`config.mk`:
```
export PLATFORM = asap7
export DESIGN_NAME = uart_tx_arbiter
export DESIGN_NICKNAME = d
export VERILOG_FILES = /design/src/rtl/uart_arb_pkg.sv /design/src/rtl/uart_tx_arbiter_rr_pick.sv /design/src/rtl/uart_tx_arbiter.sv
export SDC_FILE = /design/constraint.sdc
export NUM_CORES = 1
export LEC_CHECK = 0
export BUFFER_PORTS_ARGS = -buffer_cell BUFx4_ASAP7_75t_R
export CORE_MARGIN = 1.5
export CORE_UTILIZATION = 52
export CORNER = WC
export CTS_BUF_LIST = BUFx16f_ASAP7_75t_R
export CTS_CLUSTER_DIAMETER = 20
export DETAILED_ROUTE_END_ITERATION = 6
export HOLD_SLACK_MARGIN = 3.0
export PLACE_DENSITY = 0.79
export SYNTH_ARGS = -nofsm -noshare
export SYNTH_HDL_FRONTEND = slang
export SYNTH_SLANG_ARGS = --single-unit
```
`constraint.sdc`:
```
# times in ps, capacitances in fF
create_clock -name clock -period 570 [get_ports clock]
set_clock_uncertainty 15 [all_clocks]
set_input_delay 114 -clock clock [delete_from_list [all_inputs] [get_ports clock]]
set_output_delay 114 -clock clock [all_outputs]
set_load 2 [all_outputs]
```
`src/rtl/uart_arb_pkg.sv`:
```
// Shared definitions for the UART transmit arbiter: FSM state encoding and
// the byte / byte-counter widths used on the UART side.
package uart_arb_pkg;

    localparam int UART_BYTE_W  = 8;
    localparam int BYTES_SENT_W = 16;

    // IDLE: no owner; SEND: owner holds the grant, waiting to issue a byte;
    // WAIT_DONE: byte strobed, waiting for the UART to report busy.
    typedef enum logic [1:0] {
        IDLE      = 2'd0,
        SEND      = 2'd1,
        WAIT_DONE = 2'd2
    } arb_state_t;

endpackage

```
`src/rtl/uart_tx_arbiter_rr_pick.sv`:
```
// rr_pick: combinational round-robin selector. Searches the request vector
// starting one position above the pointer, wrapping, and returns a one-hot
// grant plus a found flag. Implemented as rotate / isolate-lowest / rotate
// back so it stays a flat expression for any N.
module rr_pick #(
    parameter int N     = 2,
    parameter int PTR_W = $clog2(N)
) (
    input  logic [N-1:0]     req,
    input  logic [PTR_W-1:0] ptr,
    output logic [N-1:0]     gnt,
    output logic             found
);

    localparam logic [PTR_W:0] N_W = (PTR_W + 1)'(N);

    logic [PTR_W:0] start;      // rotation amount ptr+1, always in 1..N
    logic [2*N-1:0] req_dbl;
    logic [N-1:0]   req_rot;    // bit k = requester (ptr+1+k) mod N
    logic [N-1:0]   low;        // lowest set bit of req_rot
    logic [2*N-1:0] low_dbl;

    assign start   = {1'b0, ptr} + (PTR_W + 1)'(1);
    assign req_dbl = {req, req};
    assign req_rot = N'(req_dbl >> start);
    assign low     = req_rot & (~req_rot + N'(1));
    assign low_dbl = {low, low};
    // Rotate left by start: the doubled vector shifted right by N-start.
    assign gnt     = N'(low_dbl >> (N_W - start));
    assign found   = |req;

endmodule

```
`src/rtl/uart_tx_arbiter.sv`:
```
// uart_tx_arbiter: shares one UART byte transmitter between N_REQ record
// producers. Ownership changes only at record boundaries (round-robin), so
// bytes of different records never interleave.
// Optional watchdog: define UART_ARB_TIMEOUT_EN to abort a byte whose UART
// never reports busy within TIMEOUT cycles (sets sticky timeout_err).
module uart_tx_arbiter
    import uart_arb_pkg::*;
#(
    parameter int N_REQ   = 2,
    parameter int TIMEOUT = 1023
) (
    input  logic                        clock,
    input  logic                        reset,
    input  logic [N_REQ-1:0]            req_valid,
    input  logic [UART_BYTE_W*N_REQ-1:0] req_data,
    input  logic [N_REQ-1:0]            req_last,
    output logic [N_REQ-1:0]            req_ack,
    output logic [N_REQ-1:0]            grant,
    input  logic                        uart_ready,
    output logic [UART_BYTE_W-1:0]      uart_data,
    output logic                        uart_clock_enable,
    output logic                        busy,
    output logic [BYTES_SENT_W-1:0]     bytes_sent,
    output logic                        timeout_err
);

    localparam int PTR_W = $clog2(N_REQ);

    if (N_REQ < 2 || N_REQ > 8) begin : g_bad_n_req
        $error("uart_tx_arbiter: N_REQ must be in 2..8");
    end
    if (TIMEOUT < 1) begin : g_bad_timeout
        $error("uart_tx_arbiter: TIMEOUT must be at least 1");
    end

    arb_state_t               state_reg, state_next;
    logic [N_REQ-1:0]         grant_reg, grant_next;
    logic [N_REQ-1:0]         ack_reg, ack_next;
    logic [UART_BYTE_W-1:0]   data_reg, data_next;
    logic                     ce_reg, ce_next;
    logic                     busy_reg, busy_next;
    logic [BYTES_SENT_W-1:0]  bytes_sent_reg, bytes_sent_next;
    logic [PTR_W-1:0]         ptr_reg, ptr_next;
    logic                     last_reg, last_next;

    logic [N_REQ-1:0]         pick_gnt;
    logic                     pick_found;
    logic                     owner_valid;
    logic                     owner_last;
    logic [UART_BYTE_W-1:0]   owner_data;
    logic [PTR_W-1:0]         owner_idx;
    logic                     issue;
    logic                     to_expire;

    // Requests of non-owners are only looked at while idle.
    rr_pick #(
        .N     (N_REQ),
        .PTR_W (PTR_W)
    ) u_pick (
        .req   (req_valid),
        .ptr   (ptr_reg),
        .gnt   (pick_gnt),
        .found (pick_found)
    );

    // One-hot grant selects the owner's byte and encodes its index; built as
    // OR chains so every lane is a plain AND-mask.
    logic [UART_BYTE_W-1:0] data_chain [N_REQ+1];
    logic [PTR_W-1:0]       idx_chain  [N_REQ+1];
    assign data_chain[0] = '0;
    assign idx_chain[0]  = '0;
    for (genvar gi = 0; gi < N_REQ; gi++) begin : g_owner
        assign data_chain[gi+1] = data_chain[gi]
            | (req_data[gi*UART_BYTE_W +: UART_BYTE_W] & {UART_BYTE_W{grant_reg[gi]}});
        assign idx_chain[gi+1]  = idx_chain[gi]
            | (grant_reg[gi] ? PTR_W'(gi) : '0);
    end
    assign owner_data  = data_chain[N_REQ];
    assign owner_idx   = idx_chain[N_REQ];
    assign owner_valid = |(req_valid & grant_reg);
    assign owner_last  = |(req_last & grant_reg);
    assign issue       = (state_reg == SEND) && uart_ready && owner_valid;

`ifdef UART_ARB_TIMEOUT_EN
    localparam int TO_W = $clog2(TIMEOUT + 1);

    logic [TO_W-1:0] to_cnt_reg, to_cnt_next;
    logic            err_reg, err_next;

    assign to_expire = (state_reg == WAIT_DONE) && uart_ready
                       && (to_cnt_reg == TO_W'(TIMEOUT - 1));

    // Watchdog: cycles spent in WAIT_DONE with the UART still idle.
    always_comb begin
        to_cnt_next = to_cnt_reg;
        err_next    = err_reg | to_expire;
        if (issue)
            to_cnt_next = '0;
        else if (state_reg == WAIT_DONE && uart_ready)
            to_cnt_next = to_cnt_reg + TO_W'(1);
    end

    // Watchdog counter and sticky error flag.
    always_ff @(posedge clock) begin
        if (reset) begin
            to_cnt_reg <= '0;
            err_reg    <= 1'b0;
        end else begin
            to_cnt_reg <= to_cnt_next;
            err_reg    <= err_next;
        end
    end

    assign timeout_err = err_reg;
`else
    assign to_expire   = 1'b0;
    assign timeout_err = 1'b0;
`endif

    // State register.
    always_ff @(posedge clock) begin
        if (reset)
            state_reg <= IDLE;
        else
            state_reg <= state_next;
    end

    // Next-state logic.
    always_comb begin
        state_next = state_reg;
        case (state_reg)
            IDLE:      if (pick_found) state_next = SEND;
            SEND:      if (issue) state_next = WAIT_DONE;
            WAIT_DONE: begin
                if (!uart_ready)
                    state_next = last_reg ? IDLE : SEND;
                else if (to_expire)
                    state_next = IDLE;
            end
            default:   state_next = IDLE;
        endcase
    end

    // Output / datapath next values; everything is registered below.
    always_comb begin
        grant_next      = grant_reg;
        ack_next        = '0;
        data_next       = data_reg;
        ce_next         = ce_reg;
        busy_next       = busy_reg;
        bytes_sent_next = bytes_sent_reg;
        ptr_next        = ptr_reg;
        last_next       = last_reg;
        case (state_reg)
            IDLE: begin
                if (pick_found) begin
                    grant_next = pick_gnt;
                    busy_next  = 1'b1;
                end
            end
            SEND: begin
                if (issue) begin
                    data_next       = owner_data;
                    ce_next         = 1'b1;
                    ack_next        = grant_reg;
                    last_next       = owner_last;
                    bytes_sent_next = bytes_sent_reg + BYTES_SENT_W'(1);
                end
            end
            WAIT_DONE: begin
                if (!uart_ready) begin
                    ce_next = 1'b0;
                    if (last_reg) begin
                        ptr_next   = owner_idx;
                        grant_next = '0;
                        busy_next  = 1'b0;
                    end
                end else if (to_expire) begin
                    ce_next    = 1'b0;
                    ptr_next   = owner_idx;
                    grant_next = '0;
                    busy_next  = 1'b0;
                end
            end
            default: begin
                grant_next = '0;
                ce_next    = 1'b0;
                busy_next  = 1'b0;
            end
        endcase
    end

    // Registered outputs and record bookkeeping.
    always_ff @(posedge clock) begin
        if (reset) begin
            grant_reg      <= '0;
            ack_reg        <= '0;
            data_reg       <= '0;
            ce_reg         <= 1'b0;
            busy_reg       <= 1'b0;
            bytes_sent_reg <= '0;
            ptr_reg        <= PTR_W'(N_REQ - 1);
            last_reg       <= 1'b0;
        end else begin
            grant_reg      <= grant_next;
            ack_reg        <= ack_next;
            data_reg       <= data_next;
            ce_reg         <= ce_next;
            busy_reg       <= busy_next;
            bytes_sent_reg <= bytes_sent_next;
            ptr_reg        <= ptr_next;
            last_reg       <= last_next;
        end
    end

    assign grant             = grant_reg;
    assign req_ack           = ack_reg;
    assign uart_data         = data_reg;
    assign uart_clock_enable = ce_reg;
    assign busy              = busy_reg;
    assign bytes_sent        = bytes_sent_reg;

endmodule

```
==> results of run 1 <==
## final timing paths
kind,start,endpoint,slack (ps),depth (start not counted)
max reg2reg,bytes_sent[0],bytes_sent[15],87,5
max,bytes_sent[0],bytes_sent[15],87,5
min,grant[1],req_ack[1],73,2
min reg2reg,grant[1],req_ack[1],73,2
## worst max-delay path: stages, from the launching register on
cell                  delay, ps
DFFHQNx1_ASAP7_75t_R         99
OR4x1_ASAP7_75t_R            64
OR5x1_ASAP7_75t_R            95
OR4x1_ASAP7_75t_R           110
OAI21x1_ASAP7_75t_R          33
AND3x2_ASAP7_75t_R           45
## cells in the final DEF, fill, tap and decap left out, drive strengths merged, types with 2 or more instances in the layout
master,Yosys,final
AND2,9,9
AND3,22,22
AO21,6,6
AO221,9,9
AOI21,2,2
BUF,15,62
DFFHQN,34,34
INV,37,39
NAND2,16,16
OA211,2,2
OAI21,8,8
OR2,6,6
OR3,14,14
OR4,4,4
OR5,2,2
XNOR2,5,5
## cell type report
class	count	area, um^2	share of cell area, %
tie cells	1	0.0437	0.139
multi-input cells	109	11.1	35.3
repair buffers	57	5.67	18.0
flip-flops and latches	34	9.91	31.5
inverters	37	1.62	5.14
clock inverters	2	0.117	0.370
well taps	48	1.40	4.44
clock buffers	5	1.60	5.09
## power groups by stage
stage | clock (uW) | sequential [uW] | combinational, uW
finish | 70.1 | 59.0 | 12.8
floorplan | 0 | 59.8 | 8.05
global placement | 0 | 60.2 | 12.8
detailed placement | 0 | 60.2 | 12.9
global route | 72.6 | 59.0 | 13.5
CTS | 70.6 | 59.0 | 12.9
## cells by family (layout without fill, tap and decap cells)
| family | after synthesis | count (layout) | share of synthesized area [%] |
|---|---|---|---|
| AO/OA/AOI/OAI | 30 | 30 | 15.0 |
| XOR/XNOR | 5 | 5 | 3.39 |
| buffers and inverters | 52 | 101 | 12.4 |
| flip-flops | 34 | 34 | 41.2 |
| other | 1 | 1 | 0.182 |
| AND/OR/NAND/NOR | 74 | 74 | 27.9 |
## stage by stage
step / hold WS [ps] / cell area (um^2)
floorplan: 71.8 / 24.1
global placement: 73.1 / 29.8
detailed placement: 74.6 / 29.8
CTS: 74.7 / 31.5
global route: 75.4 / 31.5
finish: 73.0 / 31.5
## metal layers
metal	track usage, %	wire (um)	up-vias
M7	0	0	-
M6	0	0	0
M5	2.63	27	0
M4	2.79	43	40
M3	11.5	217	118
M2	12.7	174	891
M1	-	-	734
==> impl_results.html, run 1 <==
<table>
<tr><th>Metric</th><th>Value</th></tr>
<tr><th colspan="2">Clock tree</th></tr>
<tr><td>Quantity of hold-fixing buffers added after cts</td><td>0</td></tr>
<tr><td>Clock transition at the register clock pins on the worst setup and hold paths after CTS</td><td>14 ps</td></tr>
<tr><td>Clock latency reported for the late side of the worst-skew pair</td><td>55 ps</td></tr>
<tr><td>Clock sinks</td><td>34</td></tr>
<tr><td>CTS Root Buffer Type</td><td>BUFx16f_ASAP7_75t_R</td></tr>
<tr><td>Count of H-tree levels built during CTS</td><td>2</td></tr>
<tr><td>Clock Path Buffers</td><td>2</td></tr>
<tr><td>CTS tree</td><td>done</td></tr>
<tr><td>Post-CTS Repair Setup Buffers</td><td>0</td></tr>
<tr><td>CTS Buf Count</td><td>5</td></tr>
<tr><td>CTS-repair resized insts</td><td>0</td></tr>
<tr><th colspan="2">STA</th></tr>
<tr><td>Max Slew Vio Count</td><td>0</td></tr>
<tr><td>Worst Setup Slack, final</td><td>87.2 ps</td></tr>
<tr><td>Fin. Hold Viols</td><td>0</td></tr>
<tr><td>Minimum clock period</td><td>483 ps</td></tr>
<tr><td>Setup TNS</td><td>0 ps</td></tr>
<tr><td>Setup repair after global routing missed its margin</td><td>false</td></tr>
<tr><td>Max frequency</td><td>2.07 GHz</td></tr>
<tr><td>Slew headroom</td><td>57.0%</td></tr>
<tr><td>Final-report setup violation count</td><td>0</td></tr>
<tr><td>Worst slew pin tran</td><td>137 ps</td></tr>
<tr><td>Part of the cycle the worst path needs</td><td>84.7%</td></tr>
<tr><th colspan="2">Global route</th></tr>
<tr><td>Vias in the first global route</td><td>1685</td></tr>
<tr><td>Pin count of the biggest net entering global routing</td><td>22</td></tr>
<tr><td>Total track usage</td><td>6.06%</td></tr>
<tr><td>Leftover overflow at the end of global routing</td><td>0</td></tr>
<tr><td>Global-route wire length before repair</td><td>753 um</td></tr>
<tr><th colspan="2">Power</th></tr>
<tr><td>Sw frac</td><td>20.2%</td></tr>
<tr><td>Power density over the cells</td><td>4510 nW/um^2</td></tr>
<tr><td>Sequential share of power</td><td>41.5%</td></tr>
<tr><td>Net Sw Power</td><td>28.7 uW</td></tr>
<tr><td>Share of total power in combinational logic</td><td>9.0%</td></tr>
<tr><td>Total power draw</td><td>142 uW</td></tr>
<tr><td>Clock group share of total power</td><td>49.4%</td></tr>
<tr><td>Maximum VDD drop</td><td>1.58 mV</td></tr>
<tr><td>Int Power</td><td>113 uW</td></tr>
<tr><td>Cell leakage power</td><td>0.486 uW</td></tr>
<tr><th colspan="2">Critical path</th></tr>
<tr><td>Critical Path Start Type</td><td>register</td></tr>
<tr><td>Data required time of the worst path</td><td>591 ps</td></tr>
<tr><td>Data arrival at the endpoint of the critical path</td><td>504 ps</td></tr>
<tr><td>Crit path max fanout</td><td>9</td></tr>
<tr><td>Element type at the critical path end</td><td>register</td></tr>
<tr><td>Type of the worst setup path</td><td>register to register</td></tr>
<tr><th colspan="2">Placed design</th></tr>
<tr><td>Post-Place Worst Slack</td><td>70.4 ps</td></tr>
<tr><td>Post-Place Cells</td><td>286</td></tr>
<tr><td>GP Congestion</td><td>0.516</td></tr>
<tr><td>Half-perimeter wire length of the detailed placement result</td><td>360 um</td></tr>
<tr><td>IO Port Bufs</td><td>52</td></tr>
<tr><th colspan="2">Synth</th></tr>
<tr><td>Dominant cell by count in the synthesized netlist</td><td>INVx1_ASAP7_75t_R</td></tr>
<tr><td>Distinct cells, synth</td><td>28</td></tr>
<tr><td>Synthesized flop and latch total</td><td>34</td></tr>
<tr><td>Post-synth net total</td><td>219</td></tr>
<tr><td>Top post-synthesis cells by count</td><td>37 x INVx1_ASAP7_75t_R, 34 x DFFHQNx1_ASAP7_75t_R, 19 x AND3x1_ASAP7_75t_R, 16 x NAND2x1_ASAP7_75t_R, 14 x OR3x1_ASAP7_75t_R</td></tr>
<tr><td>Top FF cell, synth</td><td>DFFHQNx1_ASAP7_75t_R</td></tr>
<tr><td>Sequential-to-total area share from yosys stat</td><td>41.2%</td></tr>
<tr><td>Post-synthesis cell area</td><td>24.1 um^2</td></tr>
<tr><td>Top-area cell type share of the netlist area</td><td>41.2%</td></tr>
<tr><td>Fraction of registers with async set/reset</td><td>0%</td></tr>
<tr><td>Synth warnings</td><td>1</td></tr>
<tr><td>Number of instances in the synthesized netlist</td><td>196</td></tr>
<tr><td>Mean post-synth cell area</td><td>0.123 um^2</td></tr>
<tr><td>Post-synthesis cell type with the largest combined area</td><td>DFFHQNx1_ASAP7_75t_R</td></tr>
<tr><td>Leading cell types by total area after synthesis</td><td>DFFHQNx1_ASAP7_75t_R 41%, AND3x1_ASAP7_75t_R 6.9%, INVx1_ASAP7_75t_R 6.7%</td></tr>
<tr><th colspan="2">Finish</th></tr>
<tr><td>Antenna diodes</td><td>0</td></tr>
<tr><td>Final layout net count</td><td>268</td></tr>
<tr><td>FILL cells</td><td>250</td></tr>
<tr><td>Finished Core Util</td><td>72.0%</td></tr>
<tr><td>Largest register FFs</td><td>16</td></tr>
<tr><td>Area growth, synth to finish</td><td>30.9%</td></tr>
<tr><td>Final non-filler cell total</td><td>293</td></tr>
<tr><td>Proportion of layout cells with a drive suffix above 1</td><td>37.1%</td></tr>
<tr><th colspan="2">Flow run</th></tr>
<tr><td>Max cap viols</td><td>0</td></tr>
<tr><th colspan="2">Routing</th></tr>
<tr><td>Post-detailed-routing wire length</td><td>463 um</td></tr>
<tr><td>Drc violations</td><td>0</td></tr>
<tr><td>Remaining number of nets flagged by the antenna check after routing</td><td>0</td></tr>
<tr><td>First DRT Iteration DRCs</td><td>48</td></tr>
<tr><td>Detailed Routing Iterations Pass 1</td><td>4</td></tr>
<tr><td>Total number of vias</td><td>1783</td></tr>
<tr><td>Via count normalized by instance count</td><td>6.09</td></tr>
<tr><td>Routed wire length per instance</td><td>1.58 um</td></tr>
<tr><th colspan="2">Floorplanning</th></tr>
<tr><td>Die footprint</td><td>96.1 um^2</td></tr>
<tr><td>Effective utilization at floorplan</td><td>55.0%</td></tr>
<tr><td>Core Region</td><td>43.7 um^2</td></tr>
<tr><td>DIE HEIGHT</td><td>9.80 um</td></tr>
<tr><td>Horizontal die dimension</td><td>9.80 um</td></tr>
<tr><td>Floorplan row count</td><td>24</td></tr>
<tr><td>Count of boundary I/O pins</td><td>54</td></tr>
<tr><th colspan="2">Worst hold path</th></tr>
<tr><td>Classification of the worst-slack hold path</td><td>register to register</td></tr>
<tr><th colspan="2">Run status</th></tr>
<tr><td>Run status</td><td>finished, final reports clean</td></tr>
</table>
Note: power is estimated with default switching activity, not from simulation.
==> inputs of run 2 (changes only) <==
==> constraint.sdc (replaced) <==
# times in ps, capacitances in fF
create_clock -name clock -period 472 [get_ports clock]
set_clock_uncertainty 15 [all_clocks]
set_input_delay 94.4 -clock clock [delete_from_list [all_inputs] [get_ports clock]]
set_output_delay 94.4 -clock clock [all_outputs]
set_load 2 [all_outputs]
==> impl_results.html, run 2 (synthesized netlist as in run 1, its figures left out) <==
<table>
<tr><th>Metric</th><th>Value</th></tr>
<tr><th colspan="2">Clock tree</th></tr>
<tr><td>Clock sinks</td><td>34 (unchanged)</td></tr>
<tr><td>Count of H-tree levels built during CTS</td><td>2 (unchanged)</td></tr>
<tr><td>Post-CTS Repair Setup Buffers</td><td>0 (unchanged)</td></tr>
<tr><td>Clock Path Buffers</td><td>2 (unchanged)</td></tr>
<tr><td>Clock transition at the register clock pins on the worst setup and hold paths after CTS</td><td>14 ps (about the same)</td></tr>
<tr><td>CTS Root Buffer Type</td><td>BUFx16f_ASAP7_75t_R (unchanged)</td></tr>
<tr><td>CTS tree</td><td>done (unchanged)</td></tr>
<tr><td>CTS Buf Count</td><td>5 (unchanged)</td></tr>
<tr><td>CTS-repair resized insts</td><td>0 (unchanged)</td></tr>
<tr><td>Quantity of hold-fixing buffers added after cts</td><td>0 (unchanged)</td></tr>
<tr><td>Clock latency reported for the late side of the worst-skew pair</td><td>54 ps (was 55 ps)</td></tr>
<tr><th colspan="2">Placed design</th></tr>
<tr><td>Post-Place Cells</td><td>293 (was 286)</td></tr>
<tr><td>Half-perimeter wire length of the detailed placement result</td><td>370 um (was 360 um)</td></tr>
<tr><td>GP Congestion</td><td>0.514 (was 0.516)</td></tr>
<tr><td>IO Port Bufs</td><td>52 (unchanged)</td></tr>
<tr><td>Post-Place Worst Slack</td><td>-4.86 ps (was 70.4 ps)</td></tr>
<tr><th colspan="2">Finish</th></tr>
<tr><td>Final non-filler cell total</td><td>301 (was 293)</td></tr>
<tr><td>Proportion of layout cells with a drive suffix above 1</td><td>38.7% (was 37.1%)</td></tr>
<tr><td>Most frequent standard cell in the layout excluding fill and tap cells</td><td>BUFx4_ASAP7_75t_R (unchanged)</td></tr>
<tr><td>Top library cells by usage in the layout, fill and taps aside</td><td>52 x BUFx4_ASAP7_75t_R, 38 x INVx1_ASAP7_75t_R, 34 x DFFHQNx1_ASAP7_75t_R, 19 x AND3x1_ASAP7_75t_R, 16 x NAND2x1_ASAP7_75t_R (was 52 x BUFx4_ASAP7_75t_R, 37 x INVx1_ASAP7_75t_R, 34 x DFFHQNx1_ASAP7_75t_R, 19 x AND3x1_ASAP7_75t_R, 16 x NAND2x1_ASAP7_75t_R)</td></tr>
<tr><td>Final layout net count</td><td>275 (was 268)</td></tr>
<tr><td>Area growth, synth to finish</td><td>33.5% (was 30.9%)</td></tr>
<tr><td>Antenna diodes</td><td>0 (unchanged)</td></tr>
<tr><td>Largest register FFs</td><td>16 (unchanged)</td></tr>
<tr><th colspan="2">STA</th></tr>
<tr><td>Max Slew Vio Count</td><td>0 (unchanged)</td></tr>
<tr><td>Setup repair after global routing missed its margin</td><td>false (unchanged)</td></tr>
<tr><td>Worst slew pin tran</td><td>146 ps (was 137 ps)</td></tr>
<tr><td>Slew headroom</td><td>54.3% (was 57.0%)</td></tr>
<tr><td>Final-report setup violation count</td><td>0 (unchanged)</td></tr>
<tr><td>Max frequency</td><td>2.20 GHz (was 2.07 GHz)</td></tr>
<tr><td>Worst Setup Slack, final</td><td>17.2 ps (was 87.2 ps)</td></tr>
<tr><td>Part of the cycle the worst path needs</td><td>96.4% (was 84.7%)</td></tr>
<tr><td>Minimum clock period</td><td>455 ps (was 483 ps)</td></tr>
<tr><td>Fin. Hold Viols</td><td>0 (unchanged)</td></tr>
<tr><th colspan="2">Worst hold path</th></tr>
<tr><td>Classification of the worst-slack hold path</td><td>primary input to register (was register to register)</td></tr>
<tr><th colspan="2">Run status</th></tr>
<tr><td>Run status</td><td>finished, final reports clean (unchanged)</td></tr>
<tr><th colspan="2">Routing</th></tr>
<tr><td>Detailed Routing Iterations Pass 1</td><td>4 (unchanged)</td></tr>
<tr><td>First DRT Iteration DRCs</td><td>37 (was 48)</td></tr>
<tr><td>Post-detailed-routing wire length</td><td>468 um (was 463 um)</td></tr>
<tr><td>Total number of vias</td><td>1822 (was 1783)</td></tr>
<tr><td>Drc violations</td><td>0 (unchanged)</td></tr>
<tr><td>Via count normalized by instance count</td><td>6.05 (was 6.09)</td></tr>
<tr><td>Routed wire length per instance</td><td>1.55 um (was 1.58 um)</td></tr>
<tr><td>Remaining number of nets flagged by the antenna check after routing</td><td>0 (unchanged)</td></tr>
<tr><th colspan="2">Floorplanning</th></tr>
<tr><td>Core Region</td><td>43.7 um^2 (unchanged)</td></tr>
<tr><td>Die footprint</td><td>96.1 um^2 (unchanged)</td></tr>
<tr><td>Count of boundary I/O pins</td><td>54 (unchanged)</td></tr>
<tr><td>Horizontal die dimension</td><td>9.80 um (unchanged)</td></tr>
<tr><td>Floorplan row count</td><td>24 (unchanged)</td></tr>
<tr><td>Effective utilization at floorplan</td><td>55.0% (unchanged)</td></tr>
<tr><td>DIE HEIGHT</td><td>9.80 um (unchanged)</td></tr>
<tr><th colspan="2">Power</th></tr>
<tr><td>Maximum VDD drop</td><td>3.08 mV (was 1.58 mV)</td></tr>
<tr><td>Share of total power in combinational logic</td><td>9.6% (was 9.0%)</td></tr>
<tr><td>Net Sw Power</td><td>34.9 uW (was 28.7 uW)</td></tr>
<tr><td>Sequential share of power</td><td>41.0% (was 41.5%)</td></tr>
<tr><td>Power density over the cells</td><td>5370 nW/um^2 (was 4510 nW/um^2)</td></tr>
<tr><td>Int Power</td><td>137 uW (was 113 uW)</td></tr>
<tr><td>Clock group share of total power</td><td>49.4% (about the same)</td></tr>
<tr><td>Total power draw</td><td>172 uW (was 142 uW)</td></tr>
<tr><td>Sw frac</td><td>20.2% (about the same)</td></tr>
<tr><td>Cell leakage power</td><td>0.497 uW (was 0.486 uW)</td></tr>
<tr><th colspan="2">Critical path</th></tr>
<tr><td>Crit-path slowest cell</td><td>OR4x1_ASAP7_75t_R (unchanged)</td></tr>
<tr><td>Element type at the critical path end</td><td>register (unchanged)</td></tr>
<tr><td>Data arrival at the endpoint of the critical path</td><td>474 ps (was 504 ps)</td></tr>
<tr><td>Data required time of the worst path</td><td>491 ps (was 591 ps)</td></tr>
<tr><td>Crit path max fanout</td><td>9 (unchanged)</td></tr>
<tr><td>Crit path cell chain</td><td>OR4x1 -&gt; OR5x1 -&gt; OR4x1 -&gt; OAI21x1 -&gt; AND3x2 (unchanged)</td></tr>
<tr><td>Cell family with most CP delay</td><td>simple AND/OR/NAND/NOR gates (unchanged)</td></tr>
<tr><td>Most common cell on crit path</td><td>OR4x1_ASAP7_75t_R (unchanged)</td></tr>
<tr><td>Max incr delay on CP</td><td>108 ps (was 110 ps)</td></tr>
<tr><td>Critical Path Start Type</td><td>register (unchanged)</td></tr>
<tr><td>Type of the worst setup path</td><td>register to register (unchanged)</td></tr>
<tr><td>WP buf/inv</td><td>0 (unchanged)</td></tr>
<tr><th colspan="2">Global route</th></tr>
<tr><td>Leftover overflow at the end of global routing</td><td>0 (unchanged)</td></tr>
<tr><td>Pin count of the biggest net entering global routing</td><td>23 (was 22)</td></tr>
<tr><td>Total track usage</td><td>6.12% (was 6.06%)</td></tr>
<tr><td>Vias in the first global route</td><td>1693 (was 1685)</td></tr>
<tr><td>Global-route wire length before repair</td><td>766 um (was 753 um)</td></tr>
<tr><th colspan="2">Flow run</th></tr>
<tr><td>Max cap viols</td><td>0 (unchanged)</td></tr>
</table>
-- run 2: cell types whose count changed in the layout (fill, tap and decap cells not counted), sizes merged --
cell,before,now
BUF,62,69
INV,39,40
-- run 2: cell type report --
cell class,count,area (um^2)
fillers,244,11.6
multi-input cells,109,11.1
flip-flops and latches,34,9.91
repair buffers,64,6.25
inverters,37,1.62
clock buffers,5,1.60
well taps,48,1.40
clock inverters,3,0.160
tie cells,1,0.0437
-- run 2: layer usage --
layer,routed length [um],GRT usage (%),vias to the layer above
M1,-,-,748
M2,185,12.8,919
M3,213,11.8,115
M4,36,2.04,40
M5,33,3.15,0
M6,0,0,0
M7,0,0,-
-- run 2: path summary, 6_finish.rpt --
path                                        to           from  cells past startpoint  slack [ps]
worst min register to register      req_ack[1]       grant[1]                      2          74
worst max register to register  bytes_sent[15]  bytes_sent[3]                      5          17
worst min-delay path              state_reg[1]          reset                      2          55
worst max-delay path            bytes_sent[15]  bytes_sent[3]                      5          17
-- run 2: power groups by stage --
| stage | registers (uW) | clock network [uW] | logic (uW) |
|---|---|---|---|
| 6_report | 70.7 | 85.2 | 16.5 |
| 5_1_grt | 70.7 | 88.1 | 17.3 |
| 4_1_cts | 70.7 | 85.9 | 16.6 |
| 3_5_place_dp | 72.2 | 0 | 16.6 |
| 3_3_place_gp | 72.2 | 0 | 16.5 |
| 2_1_floorplan | 72.2 | 0 | 9.68 |
-- run 2: through the flow --
step | hold slack (ps) | area [um^2] | utilization, % | setup TNS [ps]
global route | 56.7 | 32.1 | 73.4 | 0
CTS | 55.3 | 32.1 | 73.4 | 0
floorplan | 70.7 | 24.1 | - | -9.41
detailed placement | 73.9 | 30.4 | 69.4 | -4.86
finish | 54.9 | 32.1 | 73.4 | 0
global placement | 73.4 | 30.4 | 69.4 | -1.48
